File: config.mk
export PLATFORM = asap7
export DESIGN_NAME = pattern_scan_ctrl
export DESIGN_NICKNAME = d
export VERILOG_FILES = /design/src/rtl/pattern_scan_ctrl.sv
export SDC_FILE = /design/constraint.sdc
export NUM_CORES = 1
export LEC_CHECK = 0
export BUFFER_PORTS_ARGS = -buffer_cell BUFx2_ASAP7_75t_R
export CAP_MARGIN = 20
export CORE_MARGIN = 1
export CORE_UTILIZATION = 28
export CORNER = WC
export DETAILED_ROUTE_END_ITERATION = 10
export GPL_TIMING_DRIVEN = 0
export SKIP_LAST_GASP = 1
export SLEW_MARGIN = 20
export SYNTH_ARGS = -nofsm -noshare
export SYNTH_HDL_FRONTEND = slang
export SYNTH_SLANG_ARGS = --single-unit
File: constraint.sdc
# times in ps, capacitances in fF
create_clock -name clk -period 1240 [get_ports clk]
set_input_delay 124 -clock clk [delete_from_list [all_inputs] [get_ports clk]]
set_output_delay 124 -clock clk [all_outputs]
set_load 1 [all_outputs]
File: src/rtl/pattern_scan_ctrl.sv
// Frame-based serial pattern scanner: latches a pattern and a frame length on
// start, scans that many valid bits with overlapping matches, reports a count.
module pattern_scan_ctrl #(
   parameter int PAT_W = 5,
   parameter int CNT_W = 8
) (
   input  logic             clk,
   input  logic             rst,
   input  logic             start,
   input  logic             abort,
   input  logic [PAT_W-1:0] pattern,
   input  logic [CNT_W-1:0] frame_len,
   input  logic             bit_valid,
   input  logic             d_in,
   output logic             busy,
   output logic             match,
   output logic [CNT_W-1:0] match_cnt,
   output logic             done
);

   localparam int HIST_W = PAT_W - 1;
   localparam int FILL_W = $clog2(PAT_W);
   localparam logic [FILL_W-1:0] FILL_FULL = FILL_W'(HIST_W);

   typedef enum logic [1:0] {
      S_IDLE,
      S_LOAD,
      S_RUN,
      S_DONE
   } state_e;

   state_e             state_q, state_d;
   logic [PAT_W-1:0]   pat_q, pat_d;
   logic [CNT_W-1:0]   len_q, len_d;
   logic [HIST_W-1:0]  hist_q, hist_d;
   logic [FILL_W-1:0]  fill_q, fill_d;
   logic [CNT_W-1:0]   bit_cnt_q, bit_cnt_d;
   logic [CNT_W-1:0]   match_cnt_q, match_cnt_d;

   logic               accept;
   logic               last_bit;
   logic               hit;
   logic [PAT_W-1:0]   window;

   assign accept   = (state_q == S_RUN) && bit_valid;
   assign window   = {hist_q, d_in};
   // bit_cnt_q holds bits already taken, so the current bit is number bit_cnt_q+1
   assign last_bit = (bit_cnt_q == (len_q - CNT_W'(1)));

   always_ff @(posedge clk or negedge rst) begin
      if (!rst) begin
         state_q <= S_IDLE;
      end else begin
         state_q <= state_d;
      end
   end

   always_comb begin
      state_d = state_q;
      unique case (state_q)
         S_IDLE: begin
            if (start) begin
               state_d = S_LOAD;
            end
         end
         S_LOAD: begin
            if (abort) begin
               state_d = S_IDLE;
            end else if (len_q == '0) begin
               state_d = S_DONE;
            end else begin
               state_d = S_RUN;
            end
         end
         S_RUN: begin
            if (abort) begin
               state_d = S_IDLE;
            end else if (accept && last_bit) begin
               state_d = S_DONE;
            end
         end
         S_DONE: begin
            state_d = S_IDLE;
         end
         default: begin
            state_d = S_IDLE;
         end
      endcase
   end

   always_comb begin
      busy = (state_q == S_LOAD) || (state_q == S_RUN);
      done = (state_q == S_DONE);
      hit  = accept && (fill_q == FILL_FULL) && (window == pat_q);
      match = hit;
   end

   always_comb begin
      pat_d       = pat_q;
      len_d       = len_q;
      hist_d      = hist_q;
      fill_d      = fill_q;
      bit_cnt_d   = bit_cnt_q;
      match_cnt_d = match_cnt_q;
      unique case (state_q)
         S_IDLE: begin
            if (start) begin
               pat_d = pattern;
               len_d = frame_len;
            end
         end
         S_LOAD: begin
            hist_d      = '0;
            fill_d      = '0;
            bit_cnt_d   = '0;
            match_cnt_d = '0;
         end
         S_RUN: begin
            if (bit_valid) begin
               hist_d    = window[HIST_W-1:0];
               bit_cnt_d = bit_cnt_q + CNT_W'(1);
               if (fill_q != FILL_FULL) begin
                  fill_d = fill_q + FILL_W'(1);
               end
               // history is kept after a hit so overlapping matches count
               if (hit && !(&match_cnt_q)) begin
                  match_cnt_d = match_cnt_q + CNT_W'(1);
               end
            end
         end
         default: begin
         end
      endcase
   end

   always_ff @(posedge clk or negedge rst) begin
      if (!rst) begin
         pat_q       <= '0;
         len_q       <= '0;
         hist_q      <= '0;
         fill_q      <= '0;
         bit_cnt_q   <= '0;
         match_cnt_q <= '0;
      end else begin
         pat_q       <= pat_d;
         len_q       <= len_d;
         hist_q      <= hist_d;
         fill_q      <= fill_d;
         bit_cnt_q   <= bit_cnt_d;
         match_cnt_q <= match_cnt_d;
      end
   end

   assign match_cnt = match_cnt_q;

endmodule

==> results of run 1 <==
==> worst paths after layout <==
kind                                         from                        to  slack, ps  cells after the start
max in group asynchronous                     rst      pat_q[2]$_DFFE_PN0P_       1101                      2
max                        state_q[0]$_DFFE_PN0P_                     match        650                      5
min                                           rst    state_q[0]$_DFFE_PN0P_         42                      1
max reg2reg                state_q[0]$_DFFE_PN0P_  bit_cnt_q[3]$_DFFE_PN0P_        783                      6
min in group clk                     frame_len[0]      len_q[0]$_DFFE_PN0P_         65                      2
min reg2reg                 hist_q[2]$_DFFE_PN0P_     hist_q[3]$_DFFE_PN0P_         81                      1
==> layer usage <==
metal,track usage,wire [microns],up-vias
M1,-,-,864
M2,0.1097,256,1219
M3,0.08324,258,85
M4,0.01381,33,22
M5,0.01988,23,0
M6,0,0,0
M7,0,0,-
==> where the power goes <==
group	total [uW]	switching, uW	internal, uW
Combinational	39.2	17.6	21.3
Clock	17.7	9.09	8.58
Sequential	36.9	6.98	29.9
==> area by class of cell <==
class / instances / area, sq um / area share
Timing Repair Buffer: 31 / 2.406 / 0.06194
Tie cell: 38 / 1.662 / 0.04279
Tap cell: 78 / 2.274 / 0.05856
Clock buffer: 8 / 0.8165 / 0.02102
Inverter: 20 / 0.8894 / 0.02290
Buffer: 13 / 0.9477 / 0.02440
Multi-Input combinational cell: 148 / 15.44 / 0.3975
Sequential cell: 38 / 14.41 / 0.3709
==> state kept, by name (all words and copies together), names as in the netlist <==
signal / count
bit_cnt_q: 8
fill_q: 3
hist_q: 4
len_q: 8
match_cnt: 8
pat_q: 5
state_q: 2
==> through the flow <==
stage / cells / hold slack (ps) / utilization / worst slack (ps) / power (uW)
floorplan: 257 / 86.95 / - / 803.2 / 70.76
global placement: 364 / 90.99 / 0.3386 / 733.0 / 76.18
detailed placement: 366 / 91.59 / 0.3412 / 730.5 / 76.97
CTS: 374 / 40.81 / 0.3485 / 642.7 / 94.57
global route: 374 / 39.09 / 0.3485 / 625.0 / 98.16
finish: 374 / 42.19 / 0.3485 / 650.0 / 93.82
==> synth_stat cells, drive strengths merged <==
| master | count |
|---|---|
| AND2 | 5 |
| AND3 | 13 |
| AND4 | 4 |
| AND5 | 2 |
| AO21 | 27 |
| AO32 | 2 |
| AOI21 | 5 |
| BUF | 13 |
| DFFASRHQN | 38 |
| INV | 20 |
| NAND2 | 8 |
| NOR2 | 17 |
| NOR3 | 2 |
| OA21 | 2 |
| OA211 | 5 |
| OAI21 | 12 |
| OAI22 | 1 |
| OR2 | 4 |
| OR3 | 13 |
| OR4 | 5 |
| OR5 | 4 |
| TIEHI | 1 |
| XNOR2 | 7 |
| XOR2 | 10 |
==> cells by family after synthesis <==
| group | count (synthesis) | synth area share |
|---|---|---|
| other | 1 | 0.001379 |
| flip-flops | 38 | 0.4540 |
| buffers and inverters | 33 | 0.05790 |
| XOR/XNOR | 17 | 0.08640 |
| AND/OR/NAND/NOR | 77 | 0.2266 |
| AO/OA/AOI/OAI | 54 | 0.1737 |
==> impl_metrics.env, run 1 <==
export IMPL_routed_wl_microns=570
export IMPL_endpoint_kind="output pin"
export IMPL_vias=2190
export IMPL_slew_headroom=0.6647
export IMPL_powerDensity_nw_per_um2=2416
export IMPL_path_buf_inv=3
export IMPL_rsz0062_at_grt="no"
export IMPL_synth_top_area_frac=0.4540
export IMPL_drc=0
export IMPL_tns_ps=0
export IMPL_drv_cap=0
export IMPL_ctsHtreeMaxLevel=2
export IMPL_grtUsageTotal=0.04589
export IMPL_cp_data_arrival_time_ps=466
export IMPL_cts_setup_buffers=0
export IMPL_layout_common_cells="48 x BUFx2, 38 x DFFASRHQNx1, 38 x TIEHIx1"
export IMPL_cts_buffers=5
export IMPL_grt_overflow=0
export IMPL_ys_types=26
export IMPL_drtIter0Drc=70
export IMPL_cts_resized=0
export IMPL_rows=39
export IMPL_ioPinCount=30
export IMPL_cp_cell_sequence="INVx1, OR5x1, OR2x2, INVx2, BUFx2"
export IMPL_antenna_cells=0
export IMPL_cp_slowest_cell="DFFASRHQNx1"
export IMPL_firstDrtPassIters=3
export IMPL_fill_cells=560
export IMPL_critPathMaxFanout=7
export IMPL_grt_start_max_net_pins=15
export IMPL_fin_crit_ps=590.0
export IMPL_syn_avg_cell_area_sq_um=0.1442
export IMPL_p_leak_uw=0.3766
export IMPL_status="completed"
export IMPL_initial_core_util=0.2847
export IMPL_grt_pass1_wl_microns=967
export IMPL_critPathMaxStageDelay_ps=131
export IMPL_die_w_microns=12.64
export IMPL_clockRootBuffer="BUFx2"
export IMPL_syn_to_final_growth_pct=22.43
export IMPL_hold_path_class="input pin to async pin"
export IMPL_dp_hpwl_microns=452.4
export IMPL_fmax_ghz=1.695
export IMPL_fp_dieH_microns=12.64
export IMPL_hold_buffers=0
export IMPL_fin_nets=314
export IMPL_vias_per_cell=5.856
export IMPL_ys_seq_area_frac=0.4540
export IMPL_fin_crit_sh=0.4758
export IMPL_die_area_sq_um=159.9
export IMPL_worstSetupStartpointType="flip-flop"
export IMPL_finalWeightedCongestion=0.5319
export IMPL_clk_latency_ps=81
export IMPL_wl_per_cell_microns=1.524
export IMPL_antenna_left=0
export IMPL_cts_tree="done"
export IMPL_yosysTopAreaCell="DFFASRHQNx1"
export IMPL_synth_area_top_cells="DFFASRHQNx1 45%, AO21x1 7.4%, XOR2x2 5.1%"
export IMPL_peakVddDrop_mv=0.6150
export IMPL_design_area_sq_um=38.84
export IMPL_synthCells=220
export IMPL_syn_area_sq_um=31.73
export IMPL_finClkSkew_ps=10.65
export IMPL_yosys_warnings=1
export IMPL_portBuffers=29
export IMPL_grt_pass1_vias=2085
export IMPL_clock_path_buffers=2
export IMPL_setup_violations=0
export IMPL_crit_type="flip-flop to output pin"
export IMPL_path_delay_family="simple AND/OR/NAND/NOR gates"
export IMPL_clk_pin_slew_ps=58
export IMPL_hold_viol=0
export IMPL_drv_slew=0
export IMPL_post_dp_cell_area_sq_um=38.02
export IMPL_core_area_sq_um=111.5
export IMPL_clkSinkCount=38
export IMPL_synth_seq_cells=38
export IMPL_required_ps=1116
export IMPL_tightestPinTransition_ps=107.3
export IMPL_layout_commonest_cell="BUFx2"
export IMPL_final_layout_size_suffix_gt1_frac=0.2872
No activity file was read; power rests on OpenSTA's default activity.
==> inputs of run 2 (changes only) <==
- clock period: 1240 -> 510 ps (I/O delays scaled with it)
==> run 2 against run 1 <==
Sequential cell count did not move; critical endpoint unchanged; final area is 3.8% higher; highest routed layer unchanged; non-clock buffer count grew 20; clock power grew 140%; die area is the same; core utilization grew 1.3 points; first-iteration DRC count is 33% lower.
==> impl_metrics.env, run 2 (synthesis results as in run 1) <==
export IMPL_rows=39
export IMPL_whs_ps=6.532
export IMPL_tightestPinTransition_ps=106.9
export IMPL_fmax_ghz=2.037
export IMPL_cp_data_arrival_time_ps=440
export IMPL_grt_overflow=0
export IMPL_routed_wl_microns=583
export IMPL_rsz0062_at_grt="no"
export IMPL_portBuffers=29
export IMPL_clk_latency_ps=81
export IMPL_clockRootBuffer="BUFx2"
export IMPL_grt_pass1_wl_microns=984
export IMPL_clk_pin_slew_ps=58
export IMPL_worstSetupStartpointType="flip-flop"
export IMPL_drtIter0Drc=47
export IMPL_fp_dieH_microns=12.64
export IMPL_grt_start_max_net_pins=14
export IMPL_hold_viol=0
export IMPL_drc=0
export IMPL_tns_ps=0
export IMPL_finalWeightedCongestion=0.5319
export IMPL_vias_per_cell=5.797
export IMPL_setup_violations=0
export IMPL_syn_to_final_growth_pct=27.02
export IMPL_die_area_sq_um=159.9
export IMPL_final_layout_size_suffix_gt1_frac=0.3323
export IMPL_fin_nets=334
export IMPL_placed_cells=366
export IMPL_ioPinCount=30
export IMPL_seqPwrFrac=0.380
export IMPL_antenna_cells=0
export IMPL_cts_tree="done"
export IMPL_layout_common_cells="68 x BUFx2, 38 x DFFASRHQNx1, 38 x TIEHIx1"
export IMPL_crit_type="flip-flop to output pin"
export IMPL_ff_latch_area_sq_um=14.41
export IMPL_fill_cells=563
export IMPL_slew_headroom=0.6659
export IMPL_layout_commonest_cell="BUFx2"
export IMPL_clkSinkCount=38
export IMPL_cts_resized=0
export IMPL_multiInputGateArea_sq_um=15.44
export IMPL_clock_path_buffers=2
export IMPL_peakVddDrop_mv=1.551
export IMPL_critPathMaxFanout=6
export IMPL_firstDrtPassIters=3
export IMPL_die_w_microns=12.64
export IMPL_status="completed"
export IMPL_core_area_sq_um=111.5
export IMPL_antenna_left=0
export IMPL_endpoint_kind="output pin"
export IMPL_drv_cap=0
export IMPL_fin_cells=394
export IMPL_fin_crit_ps=490.9
export IMPL_powerDensity_nw_per_um2=5772
export IMPL_power_switching_uw=83.35
export IMPL_grt_pass1_vias=2149
export IMPL_dp_hpwl_microns=452.4
export IMPL_p_clk_frac=0.185
export IMPL_vias=2284
export IMPL_drv_slew=0
export IMPL_power_frac_comb=0.435
export IMPL_p_leak_uw=0.3963
export IMPL_sw_frac_of_total=0.3583
export IMPL_finClkSkew_ps=10.86
export IMPL_wl_per_cell_microns=1.480
export IMPL_cts_buffers=5
export IMPL_initial_core_util=0.2847
export IMPL_grtUsageTotal=0.04671
export IMPL_fin_crit_sh=0.9625
export IMPL_intPower_uw=148.9
export IMPL_required_ps=459
export IMPL_hold_path_class="input pin to flip-flop"
export IMPL_ctsHtreeMaxLevel=2
## run 2: worst paths after layout
path                                          startpoint                        to  slack [ps]  depth (start not counted)
worst max-delay path               hist_q[1]$_DFFE_PN0P_                     match          19                          5
worst min-delay path                               abort    state_q[1]$_DFFE_PN0P_           7                          3
worst max register to register  match_cnt[0]$_DFFE_PN0P_  match_cnt[5]$_DFFE_PN0P_          76                          7
worst min register to register     hist_q[1]$_DFFE_PN0P_     hist_q[2]$_DFFE_PN0P_          91                          1
max in group asynchronous                            rst  match_cnt[6]$_DFFE_PN0P_         446                          3
min in group asynchronous                            rst    state_q[1]$_DFFE_PN0P_           7                          3
## run 2: timing repair
action | 4_1_cts | 5_1_grt
setup buffers | 1 | 4
endpoints found under the hold margin | 25 | 0
setup endpoints to repair | 1 | 1
hold buffers | 15 | 0
## run 2: metrics by stage
| stage | total power (uW) | area [sq um] | worst slack [ps] | util |
|---|---|---|---|---|
| 6_report | 232.6 | 40.30 | 19.13 | 0.3616 |
| 5_1_grt | 243.1 | 40.30 | 0.8718 | 0.3616 |
| 4_1_cts | 231.3 | 40.01 | 9.368 | 0.3590 |
| 3_5_place_dp | 186.6 | 38.02 | 49.56 | 0.3412 |
| 3_3_place_gp | 184.7 | 37.73 | 53.24 | 0.3386 |
| 2_1_floorplan | 171.6 | 33.34 | 83.90 | - |
## run 2: layer usage
layer / GRT usage / part of all wire / wire (microns)
M2: 0.1106 / 0.44 / 257
M3: 0.08663 / 0.46 / 269
M4: 0.01307 / 0.055 / 32
M5: 0.01988 / 0.039 / 23
M6: 0 / 0 / 0
M7: 0 / 0 / 0
## run 2: critical path: stages, from the launching register on
cell and delay [ps]:
DFFASRHQNx1 117, XOR2x2 49, OR5x1 86, OR2x2 58, INVx2 21, BUFx2 30
## run 2: power by group through the flow
stage | combinational [uW] | sequential, uW | clock [uW]
2_1_floorplan | 82.8 | 88.8 | 0
3_3_place_gp | 93.7 | 91.0 | 0
3_5_place_dp | 95.2 | 91.4 | 0
4_1_cts | 98.3 | 89.0 | 44.1
5_1_grt | 107 | 90.0 | 45.7
6_report | 101 | 88.5 | 42.9
## run 2: cell type report
| type | count | share of cell area |
|---|---|---|
| plain buffers | 13 | 0.02352 |
| multi-input cells | 148 | 0.3831 |
| tie cells | 38 | 0.04124 |
| well taps | 78 | 0.05644 |
| repair buffers | 51 | 0.09588 |
| flip-flops and latches | 38 | 0.3575 |
| inverters | 20 | 0.02207 |
| clock buffers | 8 | 0.02026 |
==> inputs of run 3 (changes only) <==
- CORE_ASPECT_RATIO: default -> 1.5
- CORE_UTILIZATION: 28 -> 30
==> run 3 against run 2 <==
Wire length fell by 1.0%; register-to-register slack improved by 5 ps; sequential power is essentially flat; maximum frequency is 0.63% lower; power is 2.1% higher; first-iteration DRC count is 43% lower.
==> impl_metrics.env, run 3 (synthesis results as in run 1) <==
export IMPL_peakVddDrop_mv=1.615
export IMPL_finalPower_uw=237.6
export IMPL_clk_pin_slew_ps=35
export IMPL_fin_crit_sh=0.9686
export IMPL_vias_per_cell=5.481
export IMPL_clk_latency_ps=80
export IMPL_drc=0
export IMPL_clockRootBuffer="BUFx4"
export IMPL_cts_buffers=5
export IMPL_layout_common_cells="59 x BUFx2, 38 x DFFASRHQNx1, 38 x TIEHIx1"
export IMPL_initial_core_util=0.3052
export IMPL_rsz0062_at_grt="no"
export IMPL_clkSinkCount=38
export IMPL_setup_violations=0
export IMPL_endpoint_kind="output pin"
export IMPL_die_w_microns=10.40
export IMPL_grt_pass1_vias=2143
export IMPL_critPathMaxFanout=6
export IMPL_crit_type="flip-flop to output pin"
export IMPL_required_ps=459
export IMPL_fmax_ghz=2.024
export IMPL_grt_pass1_wl_microns=951
export IMPL_hold_path_class="input pin to flip-flop"
export IMPL_worstSetupStartpointType="flip-flop"
export IMPL_drv_cap=0
export IMPL_powerDensity_nw_per_um2=5827
export IMPL_grtUsageTotal=0.04864
export IMPL_rows=46
export IMPL_syn_to_final_growth_pct=28.49
export IMPL_finClkSkew_ps=4.406
export IMPL_m3RoutedLength_microns=298
export IMPL_fp_dieH_microns=14.59
export IMPL_dp_hpwl_microns=449.3
export IMPL_portBuffers=29
export IMPL_antenna_left=0
export IMPL_die_area_sq_um=151.7
export IMPL_ioPinCount=30
export IMPL_grt_overflow=0
export IMPL_finalWeightedCongestion=0.4931
export IMPL_slew_headroom=0.6654
export IMPL_tightestPinTransition_ps=107.1
export IMPL_core_area_sq_um=104.0
export IMPL_firstDrtPassIters=3
export IMPL_m4_wirelength_microns=40
export IMPL_wl_per_cell_microns=1.425
export IMPL_final_layout_size_suffix_gt1_frac=0.3259
export IMPL_hold_viol=0
export IMPL_p_leak_uw=0.3996
export IMPL_fill_cells=545
export IMPL_status="completed"
export IMPL_cts_tree="done"
export IMPL_ctsHtreeMaxLevel=2
export IMPL_vias=2220
export IMPL_cp_data_arrival_time_ps=443
export IMPL_cts_resized=0
export IMPL_clock_path_buffers=2
export IMPL_grt_start_max_net_pins=17
export IMPL_drv_slew=0
export IMPL_wirelength_m2_microns=219
export IMPL_drtIter0Drc=27
export IMPL_routed_wl_microns=577
export IMPL_fin_nets=331
export IMPL_layout_commonest_cell="BUFx2"
export IMPL_antenna_cells=0
export IMPL_fin_crit_ps=494.0
export IMPL_tns_ps=0
==> run 3: per-stage QoR <==
step | setup slack (ps) | cell area, sq um | util | hold WS [ps] | instances
5_1_grt | 0.5306 | 40.77 | 0.3921 | 4.916 | 405
3_3_place_gp | 54.93 | 38.14 | 0.3669 | 87.10 | 378
2_1_floorplan | 83.90 | 33.34 | - | 22.75 | 257
6_report | 16.04 | 40.77 | 0.3921 | 6.593 | 405
3_5_place_dp | 50.27 | 38.55 | 0.3708 | 55.57 | 380
4_1_cts | 8.916 | 40.69 | 0.3914 | 4.646 | 404
==> run 3: metal layers <==
layer | vias up | GRT usage | share of wire
M1 | 898 | - | -
M2 | 1213 | 0.09947 | 0.38
M3 | 96 | 0.1025 | 0.52
M4 | 13 | 0.01505 | 0.069
M5 | 0 | 0.01912 | 0.031
M6 | 0 | 0 | 0
M7 | - | 0 | 0
==> run 3: worst paths after layout <==
path                                           from                  endpoint  slack, ps  cells after the start
max                           hist_q[1]$_DFFE_PN0P_                     match         16                      5
min                                            d_in     hist_q[0]$_DFFE_PN0P_          7                      2
max reg2reg                match_cnt[0]$_DFFE_PN0P_  match_cnt[3]$_DFFE_PN0P_         81                      7
min reg2reg                   hist_q[1]$_DFFE_PN0P_     hist_q[2]$_DFFE_PN0P_         90                      1
max in group asynchronous                       rst      len_q[2]$_DFFE_PN0P_        468                      3
min in group asynchronous                       rst  bit_cnt_q[1]$_DFFE_PN0P_         18                      3
==> run 3: critical path: stages (launching register included) <==
cell and delay (ps):
DFFASRHQNx1 113, XOR2x2 49, OR5x1 89, OR2x2 59, INVx2 21, BUFx2 30
==> run 3: area by class of cell <==
type                       count  area [sq um]  share of cell area
buffer                        13        0.9477             0.02325
tap                           92         2.683             0.06581
clock inverter                 1       0.08748            0.002146
timing repair buffer          48         3.762             0.09227
inverter                      20        0.8894             0.02182
clock buffer                   7        0.8894             0.02182
multi-input combinational    148         15.44              0.3788
tie                           38         1.662             0.04077
sequential                    38         14.41              0.3534
==> run 3: report_power, final <==
| part | total [uW] | switching [uW] | internal [uW] |
|---|---|---|---|
| Clock | 49.6 | 23.4 | 26.2 |
| Combinational | 99.8 | 45.3 | 54.2 |
| Sequential | 88.2 | 15.3 | 72.8 |
==> run 3: timing repair <==
item	4_1_cts	5_1_grt
endpoints found under the setup margin	1	1
setup buffers	1	1
endpoints found under the hold margin	19	0
hold buffers	15	0
